<file path="src/rtl/imager_capture_scheduler.sv">
// -----------------------------------------------------------------------------
// imager_capture_scheduler
//
// Frame-capture sequencer for NUM_CAMS Stonyman channels. It issues
// frame_capture_start pulses from a programmable frame period, either to one
// camera per slot (round-robin) or to all enabled cameras together
// (simultaneous). It then collects the per-channel done pulses and counts the
// frame slots that complete.
//
// Optional watchdog: define IMAGER_SCHED_TIMEOUT_EN to enable it. When the
// macro is undefined, the timeout input is ignored and cam_reset/timeout_err
// are tied to zero.
//
// Ports
//   clk, reset   system clock, synchronous active-high reset
//   enable       run the scheduler
//   mode         0 = round-robin, 1 = simultaneous
//   cam_enable   channel mask (sampled only while issuing)
//   period       start-to-start slot spacing in cycles (0 = back-to-back)
//   timeout      watchdog limit in cycles (0 = disabled)
//   err_clear    clears the sticky timeout_err flags
//   cam_busy     per-channel controller busy
//   cam_done     per-channel capture-done pulse
//   cam_start    one-cycle capture-start pulses
//   cam_reset    one-cycle per-channel reset pulse on watchdog expiry
//   active_cam   last camera started in round-robin mode
//   frame_count  completed slots (wraps)
//   sched_busy   high whenever the FSM is not idle
//   timeout_err  sticky per-channel timeout flags
// -----------------------------------------------------------------------------
module imager_capture_scheduler #(
  parameter int NUM_CAMS    = 2,
  parameter int PERIOD_W    = 24,
  parameter int FRAME_CNT_W = 16,
  parameter int TIMEOUT_W   = 20,
  localparam int AW = (NUM_CAMS > 1) ? $clog2(NUM_CAMS) : 1
) (
  input  logic                   clk,
  input  logic                   reset,
  input  logic                   enable,
  input  logic                   mode,
  input  logic [NUM_CAMS-1:0]    cam_enable,
  input  logic [PERIOD_W-1:0]    period,
  input  logic [TIMEOUT_W-1:0]   timeout,
  input  logic                   err_clear,
  input  logic [NUM_CAMS-1:0]    cam_busy,
  input  logic [NUM_CAMS-1:0]    cam_done,
  output logic [NUM_CAMS-1:0]    cam_start,
  output logic [NUM_CAMS-1:0]    cam_reset,
  output logic [AW-1:0]          active_cam,
  output logic [FRAME_CNT_W-1:0] frame_count,
  output logic                   sched_busy,
  output logic [NUM_CAMS-1:0]    timeout_err
);

  typedef enum logic [1:0] {
    IDLE        = 2'd0,
    WAIT_PERIOD = 2'd1,
    ISSUE       = 2'd2,
    WAIT_DONE   = 2'd3
  } state_t;

  state_t                state_r;
  logic [NUM_CAMS-1:0]   pending_r;
  logic [PERIOD_W-1:0]   period_cnt_r;
  logic                  first_r;      // no round-robin start since reset

  logic [NUM_CAMS-1:0]   target_s;
  logic [NUM_CAMS-1:0]   done_eff_s;
  logic [NUM_CAMS-1:0]   pending_next_s;
  logic [AW-1:0]         rr_idx_s;
  logic [AW-1:0]         hi_idx_s;
  logic [AW-1:0]         lo_idx_s;
  logic                  hi_found_s;
  logic                  lo_found_s;
  logic                  busy_block_s;
  logic                  period_hit_s;
  logic [PERIOD_W-1:0]   cnt_inc_s;

  // Round-robin pick: the lowest enabled camera above active_cam, else wrap to the lowest enabled one.
  always_comb begin
    hi_found_s = 1'b0;
    lo_found_s = 1'b0;
    hi_idx_s   = '0;
    lo_idx_s   = '0;
    // Descending scan so the last hit is the lowest index.
    for (int i = NUM_CAMS - 1; i >= 0; i--) begin
      if (cam_enable[i]) begin
        lo_found_s = 1'b1;
        lo_idx_s   = AW'(i);
        if (!first_r && (i > int'(active_cam))) begin
          hi_found_s = 1'b1;
          hi_idx_s   = AW'(i);
        end else begin
          hi_found_s = hi_found_s;
        end
      end else begin
        lo_found_s = lo_found_s;
      end
    end
    rr_idx_s = hi_found_s ? hi_idx_s : lo_idx_s;
    if (mode) begin
      target_s = cam_enable;
    end else if (lo_found_s) begin
      target_s = NUM_CAMS'(1) << rr_idx_s;
    end else begin
      target_s = '0;
    end
  end

  // Slot bookkeeping: busy gating, done filtering and the saturating period compare.
  always_comb begin
    busy_block_s   = |(target_s & cam_busy);
    // A done arriving while the start pulse is still on the wire belongs to an earlier capture.
    done_eff_s     = (|cam_start) ? '0 : (cam_done & pending_r);
    pending_next_s = pending_r & ~done_eff_s;
    cnt_inc_s      = (&period_cnt_r) ? period_cnt_r : (period_cnt_r + PERIOD_W'(1));
    // Leave WAIT_PERIOD when the incremented count reaches period-1. ISSUE adds one more
    // cycle, so starts land exactly period cycles apart. The form below is safe for period=0.
    period_hit_s   = (({1'b0, cnt_inc_s} + {{PERIOD_W{1'b0}}, 1'b1}) >= {1'b0, period});
  end

`ifdef IMAGER_SCHED_TIMEOUT_EN
  logic [TIMEOUT_W-1:0]  wd_r;
  logic [TIMEOUT_W-1:0]  wd_inc_s;
  logic                  wd_hit_s;

  // Watchdog compare: expire when the count reaches a nonzero timeout.
  always_comb begin
    wd_inc_s = (&wd_r) ? wd_r : (wd_r + TIMEOUT_W'(1));
    wd_hit_s = (timeout != '0) && (wd_inc_s >= timeout);
  end
`else
  logic unused_s;
  assign unused_s    = ^{timeout, err_clear};
  assign cam_reset   = '0;
  assign timeout_err = '0;
`endif

  // Scheduler FSM with all registered outputs.
  always_ff @(posedge clk) begin
    if (reset) begin
      state_r      <= IDLE;
      pending_r    <= '0;
      period_cnt_r <= '0;
      first_r      <= 1'b1;
      cam_start    <= '0;
      active_cam   <= '0;
      frame_count  <= '0;
      sched_busy   <= 1'b0;
`ifdef IMAGER_SCHED_TIMEOUT_EN
      wd_r         <= '0;
      cam_reset    <= '0;
      timeout_err  <= '0;
`endif
    end else begin
      cam_start    <= '0;
      period_cnt_r <= cnt_inc_s;
`ifdef IMAGER_SCHED_TIMEOUT_EN
      cam_reset    <= '0;
      timeout_err  <= err_clear ? '0 : timeout_err;
`endif
      case (state_r)
        IDLE: begin
          if (enable && (cam_enable != '0)) begin
            state_r    <= ISSUE;
            sched_busy <= 1'b1;
`ifdef IMAGER_SCHED_TIMEOUT_EN
            wd_r       <= '0;
`endif
          end else begin
            state_r    <= IDLE;
            sched_busy <= 1'b0;
          end
        end
        WAIT_PERIOD: begin
          if (!enable) begin
            state_r    <= IDLE;
            sched_busy <= 1'b0;
          end else if (period_hit_s) begin
            state_r    <= ISSUE;
            sched_busy <= 1'b1;
`ifdef IMAGER_SCHED_TIMEOUT_EN
            wd_r       <= '0;
`endif
          end else begin
            state_r    <= WAIT_PERIOD;
            sched_busy <= 1'b1;
          end
        end
        ISSUE: begin
          if (target_s == '0) begin
            state_r      <= WAIT_PERIOD;
            sched_busy   <= 1'b1;
          end else if (!busy_block_s) begin
            cam_start    <= target_s;
            pending_r    <= target_s;
            period_cnt_r <= '0;
            state_r      <= WAIT_DONE;
            sched_busy   <= 1'b1;
`ifdef IMAGER_SCHED_TIMEOUT_EN
            wd_r         <= '0;
`endif
            if (!mode) begin
              active_cam <= rr_idx_s;
              first_r    <= 1'b0;
            end else begin
              active_cam <= active_cam;
            end
          end
`ifdef IMAGER_SCHED_TIMEOUT_EN
          else if (wd_hit_s) begin
            // Selected channels stayed busy too long. Reset them and skip this slot,
            // but still advance the round-robin pointer.
            timeout_err  <= (err_clear ? '0 : timeout_err) | target_s;
            cam_reset    <= target_s;
            state_r      <= enable ? WAIT_PERIOD : IDLE;
            sched_busy   <= enable;
            if (!mode) begin
              active_cam <= rr_idx_s;
              first_r    <= 1'b0;
            end else begin
              active_cam <= active_cam;
            end
          end else begin
            wd_r         <= wd_inc_s;
          end
`else
          else begin
            state_r      <= ISSUE;
          end
`endif
        end
        WAIT_DONE: begin
          if (pending_next_s == '0) begin
            pending_r   <= '0;
            frame_count <= frame_count + FRAME_CNT_W'(1);
            state_r     <= enable ? WAIT_PERIOD : IDLE;
            sched_busy  <= enable;
          end
`ifdef IMAGER_SCHED_TIMEOUT_EN
          else if (wd_hit_s) begin
            timeout_err <= (err_clear ? '0 : timeout_err) | pending_next_s;
            cam_reset   <= pending_next_s;
            pending_r   <= '0;
            state_r     <= enable ? WAIT_PERIOD : IDLE;
            sched_busy  <= enable;
          end else begin
            pending_r   <= pending_next_s;
            wd_r        <= wd_inc_s;
          end
`else
          else begin
            pending_r   <= pending_next_s;
          end
`endif
        end
        default: begin
          state_r    <= IDLE;
          pending_r  <= '0;
          sched_busy <= 1'b0;
        end
      endcase
    end
  end

endmodule

</file>
<file path="config.mk">
export PLATFORM = ihp-sg13g2
export DESIGN_NAME = imager_capture_scheduler
export DESIGN_NICKNAME = d
export VERILOG_FILES = /design/src/rtl/imager_capture_scheduler.sv
export SDC_FILE = /design/constraint.sdc
export NUM_CORES = 1
export LEC_CHECK = 0
export BUFFER_PORTS_ARGS = -buffer_cell sg13g2_buf_2
export CELL_PAD_IN_SITES_DETAIL_PLACEMENT = 0
export CELL_PAD_IN_SITES_GLOBAL_PLACEMENT = 1
export CORE_MARGIN = 20
export CORE_UTILIZATION = 30
export CTS_BUF_LIST = sg13g2_buf_16
export DETAILED_ROUTE_END_ITERATION = 10
export PLACE_DENSITY = 0.56
export SYNTH_ARGS = -nofsm -noshare
export SYNTH_HDL_FRONTEND = slang
export SYNTH_SLANG_ARGS = --single-unit
export TNS_END_PERCENT = 20
</file>
<file path="constraint.sdc">
create_clock -name clk -period 6.03 [get_ports clk]
set_clock_uncertainty 0.15 [all_clocks]
set_input_delay 0.603 -clock clk [delete_from_list [all_inputs] [get_ports clk]]
set_output_delay 0.603 -clock clk [all_outputs]
set_load 0.01 [all_outputs]
</file>
==> flow_summary.toml, run 1 <==
[cts]
clkLatencyLatePin_ns = 0.16
cts_hold_buf = 0
clk_transition_reported_paths_ns = 0.02
cts.sink_count = 49
cts.repair_timing.setup_buffer_count = 0
cts_made_buffers = 9
clock-root-buffer = "buf_16"
cts-htree-levels = 3
cts.path.max_buffers = 2
tritoncts = "built"
postCtsResizedCells = 0

[critical_path]
crit_path_top_delay_cell = "nor4_1"
arrival_ns = 3.48
path_cells = "nand4_1 > buf_1 > buf_1 > nor4_1 > nor2_1 > a21o_1 > a221oi_1 > mux2_1 > nand3_1 > a22oi_1 > a221oi_1 > nor4_1 > o21ai_1 > a22oi_1 > or4_1 > a21oi_2"
crit_fanout = 8
required_time_of_the_critical_path_ns = 5.92
setup.worst_path.class = "flop to flop"
r2r_setup_slack_ns = 2.44
endpoint_kind = "flop"
maximum_single_stage_delay_on_the_critical_path_ns = 0.38
worst_setup_path_start_kind = "flop"

[floorplanning]
core_box_area_sq_mm = 0.0245
well_tap_count = 0
design.portCount = 79
standard_cell_rows = 41
floorplan.die.height_microns = 199
floorplan.die_area_sq_mm = 0.0396
dieWidth_microns = 199
starting_density_of_the_core = 0.309

[timing]
timing.final.setup_violations = 0
min_tclk_post_route_ns = 3.59
share_of_the_clock_period_used_by_the_worst_path_after_layout = 0.595
unrepaired_setup_endpoints_after_global_routing = "false"
hold_viol_final = 0
number_of_max_fanout_violations_in_the_final_report = 0
tightest_slew_ns = 0.489
max_freq_mhz = 279
timing.max_slew.rel_slack = 0.805
finalSetupTns_ns = 0
final-max-slew-violation-count = 0

[detailed_routing]
post-route-drc-count = 0
drtIter0Drc = 144
first_pass_iters = 4
post_drt_via_cell_ratio = 5.95
drt_wl_total_mm = 15.8
postRouteAntennaNets = 0
detail_route.wl_per_cell_microns = 24.0
dr_total_vias = 3923

[power_and_ir_drop]
max-vdd-ir-drop_mv = 6.21
leakage_nw = 1020
power_frac_seq = 0.536
p_comb_frac = 0.068
power_switching_uw = 148
power_density_mw_per_mm2 = 98.6
internal-power_uw = 688
portion_of_total_power_attributed_to_the_clock_network = 0.396
power_switching_share = 0.177

[logic_synthesis]
synth_ff_type = "dfrbpq_1"
synth_area_leaders = "dfrbpq_1 (32%), a21oi_1 (6.0%), nor2_1 (5.7%), xnor2_1 (5.0%), o21ai_1 (4.8%)"
post_synth_inst_count = 562
post-synth-top-area-cell = "dfrbpq_1"
syn_area_sq_mm = 0.00758
synth_area_per_cell_sq_um = 13.5
synth.yosys.seq_area_share = 0.317
yosys_register_bits = 49
synth_cell_types = 38
netlist_top_cells_count = "nor2_1 (59), a21oi_1 (50), dfrbpq_1 (49)"
ys_warn_count = 1
synth.top_cell.area_share = 0.317
yosysMostFrequentCell = "nor2_1"

[global_routing]
antenna_found_initial = 0
grt.overflow.total = 0
grt_first_pass_wirelength_mm = 25.1
grt_max_degree = 9
grt_pass1_vias = 4080
grt_usage = 0.0537

[placed_design]
dpl.hpwl_mm = 12.6
routabilityCongestion = 0.489
place.port_buffers = 53

[layout]
antenna_cells_inserted = 0
layout.core_utilization = 0.346
fin_nets = 709
flow.area_growth_from_synthesis_pct = 12.0
drive_above_1_share = 0.118

[job]
timing.max_cap.violations = 0

[run_status]
outcome = "completed"

[min_path]
type_of_the_tightest_min_delay_check = "flop to flop"
==> per-stage QoR <==
step | setup slack, ns | cell area, sq um | total power [mW] | instances | hold slack [ns]
4_1_cts | 2.49 | 8490 | 0.846 | 659 | 0.171
2_1_floorplan | 3.30 | 7950 | 0.490 | 613 | 0.140
3_3_place_gp | 2.55 | 8040 | 0.507 | 643 | 0.158
6_report | 2.44 | 8490 | 0.837 | 659 | 0.166
3_5_place_dp | 2.50 | 8040 | 0.508 | 643 | 0.162
5_1_grt | 2.11 | 8490 | 0.867 | 659 | 0.204
==> layout by cell type, fill, tap and decap left out, types with 15 or more instances in the layout <==
cell and n:
a21oi_1 50, a22oi_1 16, buf_1 23, buf_2 53
dfrbpq_1 49, inv_1 41, nand2_1 37, nand2b_1 16
nand3_1 31, nand4_1 16, nor2_1 59, nor2b_1 15
o21ai_1 40, tiehi 49, xnor2_1 26
==> power groups by stage <==
stage               clock, mW  sequential [mW]  combinational [mW]
finish                  0.331            0.448              0.0571
global route            0.354            0.448              0.0648
CTS                     0.341            0.448              0.0571
detailed placement          0            0.452              0.0568
global placement            0            0.451              0.0559
floorplan                   0            0.451              0.0395
==> cells by family after synthesis <==
kind of cell	count (synthesis)	share of synthesized area
AND/OR/NAND/NOR	255	0.316
AO/OA/AOI/OAI	128	0.171
buffers and inverters	80	0.0975
flip-flops	49	0.317
XOR/XNOR	37	0.0709
multiplexers	11	0.0263
other	2	0.00192
==> flip-flops by register name, indices dropped and copies added, names as in the netlist <==
register,cells
first_r,1
sched_busy,1
frame_count,16
period_cnt_r,24
active_cam,1
state_r,2
cam_start,2
pending_r,2
==> cell type report <==
cell class | instances | area [sq um]
fill | 1696 | 16100
multi-input combinational | 431 | 4420
sequential | 49 | 2400
timing repair buffer | 76 | 648
clock buffer | 9 | 408
tie | 53 | 385
inverter | 34 | 185
clock inverter | 7 | 38.1
==> routing by layer <==
| layer | wire [microns] | track usage | vias up |
|---|---|---|---|
| Metal1 | - | - | 2128 |
| Metal2 | 8440 | 0.128 | 1755 |
| Metal3 | 7230 | 0.0906 | 40 |
| Metal4 | 145 | 0 | 0 |
| Metal5 | 0 | 0 | - |
==> path summary, 6_finish.rpt <==
path                            depth (start not counted)            start          to
worst max register to register                         16  period_cnt_r[3]  state_r[0]
worst min register to register                          2          first_r     first_r
worst max-delay path                                   16  period_cnt_r[3]  state_r[0]
worst min-delay path                                    2          first_r     first_r
==> critical path, delay by kind of cell, from the launching register on <==
| kind | cells | cell delay (ns) |
|---|---|---|
| multiplexers | 1 | 0.17 |
| AND/OR/NAND/NOR | 6 | 1.48 |
| AO/OA/AOI/OAI | 7 | 1.03 |
| flip-flops | 1 | 0.26 |
| buffers and inverters | 2 | 0.38 |
Note: power is estimated with default switching activity, not from simulation.
==> run 2: changes to the inputs <==
--- a/config.mk
+++ b/config.mk
@@ -5,6 +5,7 @@
 export SDC_FILE = /design/constraint.sdc
 export NUM_CORES = 1
 export LEC_CHECK = 0
+export ABC_AREA = 1
 export BUFFER_PORTS_ARGS = -buffer_cell sg13g2_buf_2
 export CELL_PAD_IN_SITES_DETAIL_PLACEMENT = 0
 export CELL_PAD_IN_SITES_GLOBAL_PLACEMENT = 1
@@ -12,7 +13,7 @@
 export CORE_UTILIZATION = 30
 export CTS_BUF_LIST = sg13g2_buf_16
 export DETAILED_ROUTE_END_ITERATION = 10
-export PLACE_DENSITY = 0.56
+export PLACE_DENSITY = 0.61
 export SYNTH_ARGS = -nofsm -noshare
 export SYNTH_HDL_FRONTEND = slang
 export SYNTH_SLANG_ARGS = --single-unit
==> constraint.sdc (replaced) <==
create_clock -name clk -period 2.88 [get_ports clk]
set_clock_uncertainty 0.15 [all_clocks]
set_input_delay 0.288 -clock clk [delete_from_list [all_inputs] [get_ports clk]]
set_output_delay 0.288 -clock clk [all_outputs]
set_load 0.01 [all_outputs]
==> run 2 against run 1 <==
Compared with the run above:
- the run now ends with negative setup slack unresolved
- worst setup slack got worse by 3.0 ns
- die area fell by 19%
- cell count down 2.0%
- fmax up 2.9%
- combinational power increased by 47%
- first-iteration DRC count is 56% lower
- synthesized cell count fell by 17%
- via count shrank 23%
- design area decreased by 11%
- critical path type unchanged
- critical endpoint unchanged
==> flow_summary.toml, run 2 <==
[timing]
final-max-slew-violation-count = 0
unrepaired_setup_endpoints_after_global_routing = "true"
min_tclk_post_route_ns = 3.49
share_of_the_clock_period_used_by_the_worst_path_after_layout = 1.21
max_freq_mhz = 287
layout_setup_ws_ns = -0.609
finalSetupTns_ns = -1.18
number_of_max_fanout_violations_in_the_final_report = 0
hold_viol_final = 0
timing.final.setup_violations = 2
tightest_slew_ns = 0.290
timing.max_slew.rel_slack = 0.884

[floorplanning]
starting_density_of_the_core = 0.309
well_tap_count = 0
standard_cell_rows = 36
core_box_area_sq_mm = 0.0189
dieWidth_microns = 179
floorplan.die_area_sq_mm = 0.0322
floorplan.die.height_microns = 179
design.portCount = 79

[run_status]
failed_checks = "negative setup slack"
outcome = "finished with violations"

[global_routing]
grt_usage = 0.0481
grt_pass1_vias = 3245
grt_max_degree = 9
antenna_found_initial = 0
grt.overflow.total = 0
grt_first_pass_wirelength_mm = 18.1

[logic_synthesis]
synth.top_cell.area_share = 0.412
yosys_register_bits = 49
post-synth-top-area-cell = "dfrbpq_1"
synth_cell_types = 30
yosys.area_share.simple = 0.362
post_synth_inst_count = 466
synth_compound_area_frac = 0.0881
synth_ff_type = "dfrbpq_1"
synth_area_leaders = "dfrbpq_1 (41%), nand2_1 (12%), nor2_1 (10%), inv_1 (6.5%), xnor2_1 (4.5%)"
yosysMostFrequentCell = "nand2_1"
main_combinational_cell_family_by_area_after_synthesis = "simple AND/OR/NAND/NOR gates"
netlist_top_cells_count = "nand2_1 (97), nor2_1 (80), inv_1 (70)"
syn_area_sq_mm = 0.00583
muxShareOfSynthArea = 0
ys_warn_count = 1
synth.yosys.seq_area_share = 0.412
synth_area_per_cell_sq_um = 12.5
yosys.area_share.xor_xnor = 0.0523

[detailed_routing]
dr_total_vias = 3039
detail_route.wl_per_cell_microns = 16.7
first_pass_iters = 4
post_drt_via_cell_ratio = 4.70
detail_route.wirelength.metal2_mm = 6.09
post-route-drc-count = 0
metal3_wirelength_mm = 4.57
drt_wl_total_mm = 10.8
postRouteAntennaNets = 0
metal4_length_microns = 123
drtIter0Drc = 63

[placed_design]
dpl.hpwl_mm = 9.17
post-place-cells = 627
pre_cts_slack_ns = -0.682
place.port_buffers = 53
routabilityCongestion = 0.519

[critical_path]
required_time_of_the_critical_path_ns = 2.77
endpoint_kind = "flop"
crit_fanout = 6
crit_buf_inv = 2
cell_family_with_most_cp_delay = "simple AND/OR/NAND/NOR gates"
worst_setup_path_start_kind = "flop"
maximum_single_stage_delay_on_the_critical_path_ns = 0.18
crit_path_top_delay_cell = "dfrbpq_1"
arrival_ns = 3.37
setup.worst_path.class = "flop to flop"
timing.rr.start = "period_cnt_r[1]"
critPathLaunch = "period_cnt_r[1]"

[cts]
cts_hold_buf = 0
cts_made_buffers = 9
tritoncts = "built"
cts-htree-levels = 3
cts.path.max_buffers = 2
clock-root-buffer = "buf_16"
clkLatencyLatePin_ns = 0.16
clk_transition_reported_paths_ns = 0.02
cts.sink_count = 49

[layout]
fin_nets = 696
largest_register_ff_count = 24
layout_commonest_cell = "nand2_1"
drive_above_1_share = 0.124
regMostFlops = "period_cnt_r"
biggestRegsByFlops = "period_cnt_r (24), frame_count (16)"
stdcell_count = 646
antenna_cells_inserted = 0
flow.area_growth_from_synthesis_pct = 29.7
layout.cells.most_common_list = "nand2_1 (97), nor2_1 (80), inv_1 (77)"
fillers = 1275

[min_path]
type_of_the_tightest_min_delay_check = "flop to flop"
startpoint_of_the_most_critical_hold_path = "pending_r[0]"

[power_and_ir_drop]
leakage_nw = 727
power_switching_uw = 269
power_frac_seq = 0.552
max-vdd-ir-drop_mv = 6.19
power_switching_share = 0.158
total_power_mw = 1.70
power_density_mw_per_mm2 = 225
portion_of_total_power_attributed_to_the_clock_network = 0.399
p_comb_frac = 0.049
internal-power_mw = 1.43

[job]
timing.max_cap.violations = 0
==> run 2: cell count changes after synthesis, moves of 10 or more <==
| cell | previous run | this run |
|---|---|---|
| buf_1 | 22 | 11 |
| buf_4 | 11 | 1 |
| nor4_1 | 14 | 0 |
| nand4_1 | 16 | 5 |
| inv_1 | 34 | 70 |
| o21ai_1 | 40 | 18 |
| nand2b_1 | 16 | 6 |
| a21oi_1 | 50 | 24 |
| mux2_1 | 11 | 0 |
| nand3_1 | 31 | 11 |
| nand2_1 | 37 | 97 |
| nor3_1 | 14 | 24 |
| nor2_1 | 59 | 80 |
==> run 2: cells by family (layout without fill, tap and decap cells) <==
group / Yosys count / after routing
AND/OR/NAND/NOR: 258 / 258
buffers and inverters: 83 / 212
AO/OA/AOI/OAI: 53 / 53
flip-flops: 49 / 49
XOR/XNOR: 21 / 21
other: 2 / 53
==> run 2: metrics by stage <==
| step | utilization | hold slack [ns] | area, sq um |
|---|---|---|---|
| 3_5_place_dp | 0.376 | 0.148 | 7090 |
| 5_1_grt | 0.400 | 0.138 | 7560 |
| 4_1_cts | 0.400 | 0.152 | 7560 |
| 3_3_place_gp | 0.376 | 0.136 | 7090 |
| 2_1_floorplan | - | 0.119 | 6200 |
| 6_report | 0.400 | 0.148 | 7560 |
==> run 2: worst paths after layout <==
kind / slack (ns) / depth (start not counted) / endpoint
max: -0.61 / 31 / state_r[0]
min: 0.15 / 2 / pending_r[0]
max reg2reg: -0.61 / 31 / state_r[0]
min reg2reg: 0.15 / 2 / pending_r[0]
==> run 2: area by class of cell <==
type / count / area, sq um / share of cell area
sequential: 49 / 2400 / 0.318
clock buffer: 9 / 408 / 0.0540
tie: 53 / 385 / 0.0509
inverter: 71 / 388 / 0.0514
clock inverter: 7 / 38.1 / 0.00504
timing repair buffer: 125 / 1010 / 0.134
multi-input combinational: 332 / 2930 / 0.387
==> run 2: power groups by stage <==
stage	Combinational (mW)	Clock (mW)	Sequential, mW
2_1_floorplan	0.0491	0	0.945
3_3_place_gp	0.0838	0	0.944
3_5_place_dp	0.0843	0	0.944
4_1_cts	0.0846	0.701	0.937
5_1_grt	0.0974	0.727	0.937
6_report	0.0839	0.678	0.937
==> run 2: per-layer routing <==
layer / global-route usage / up-vias / part of all wire
Metal5: 0 / - / 0
Metal2: 0.119 / 1218 / 0.56
Metal3: 0.0772 / 19 / 0.42
Metal1: - / 1802 / -
Metal4: 0.000712 / 0 / 0.011
==> run 2: timing repair <==
item	CTS	global route
pin swaps	1	0
setup endpoints to repair	2	2
gates resized for setup	0	0
endpoints found under the hold margin	0	0
setup buffers	3	0
==> run 2: worst min-delay path: stages, from the launching register on <==
cell	delay, ns
dfrbpq_1	0.17
inv_1	0.04
a21oi_1	0.06
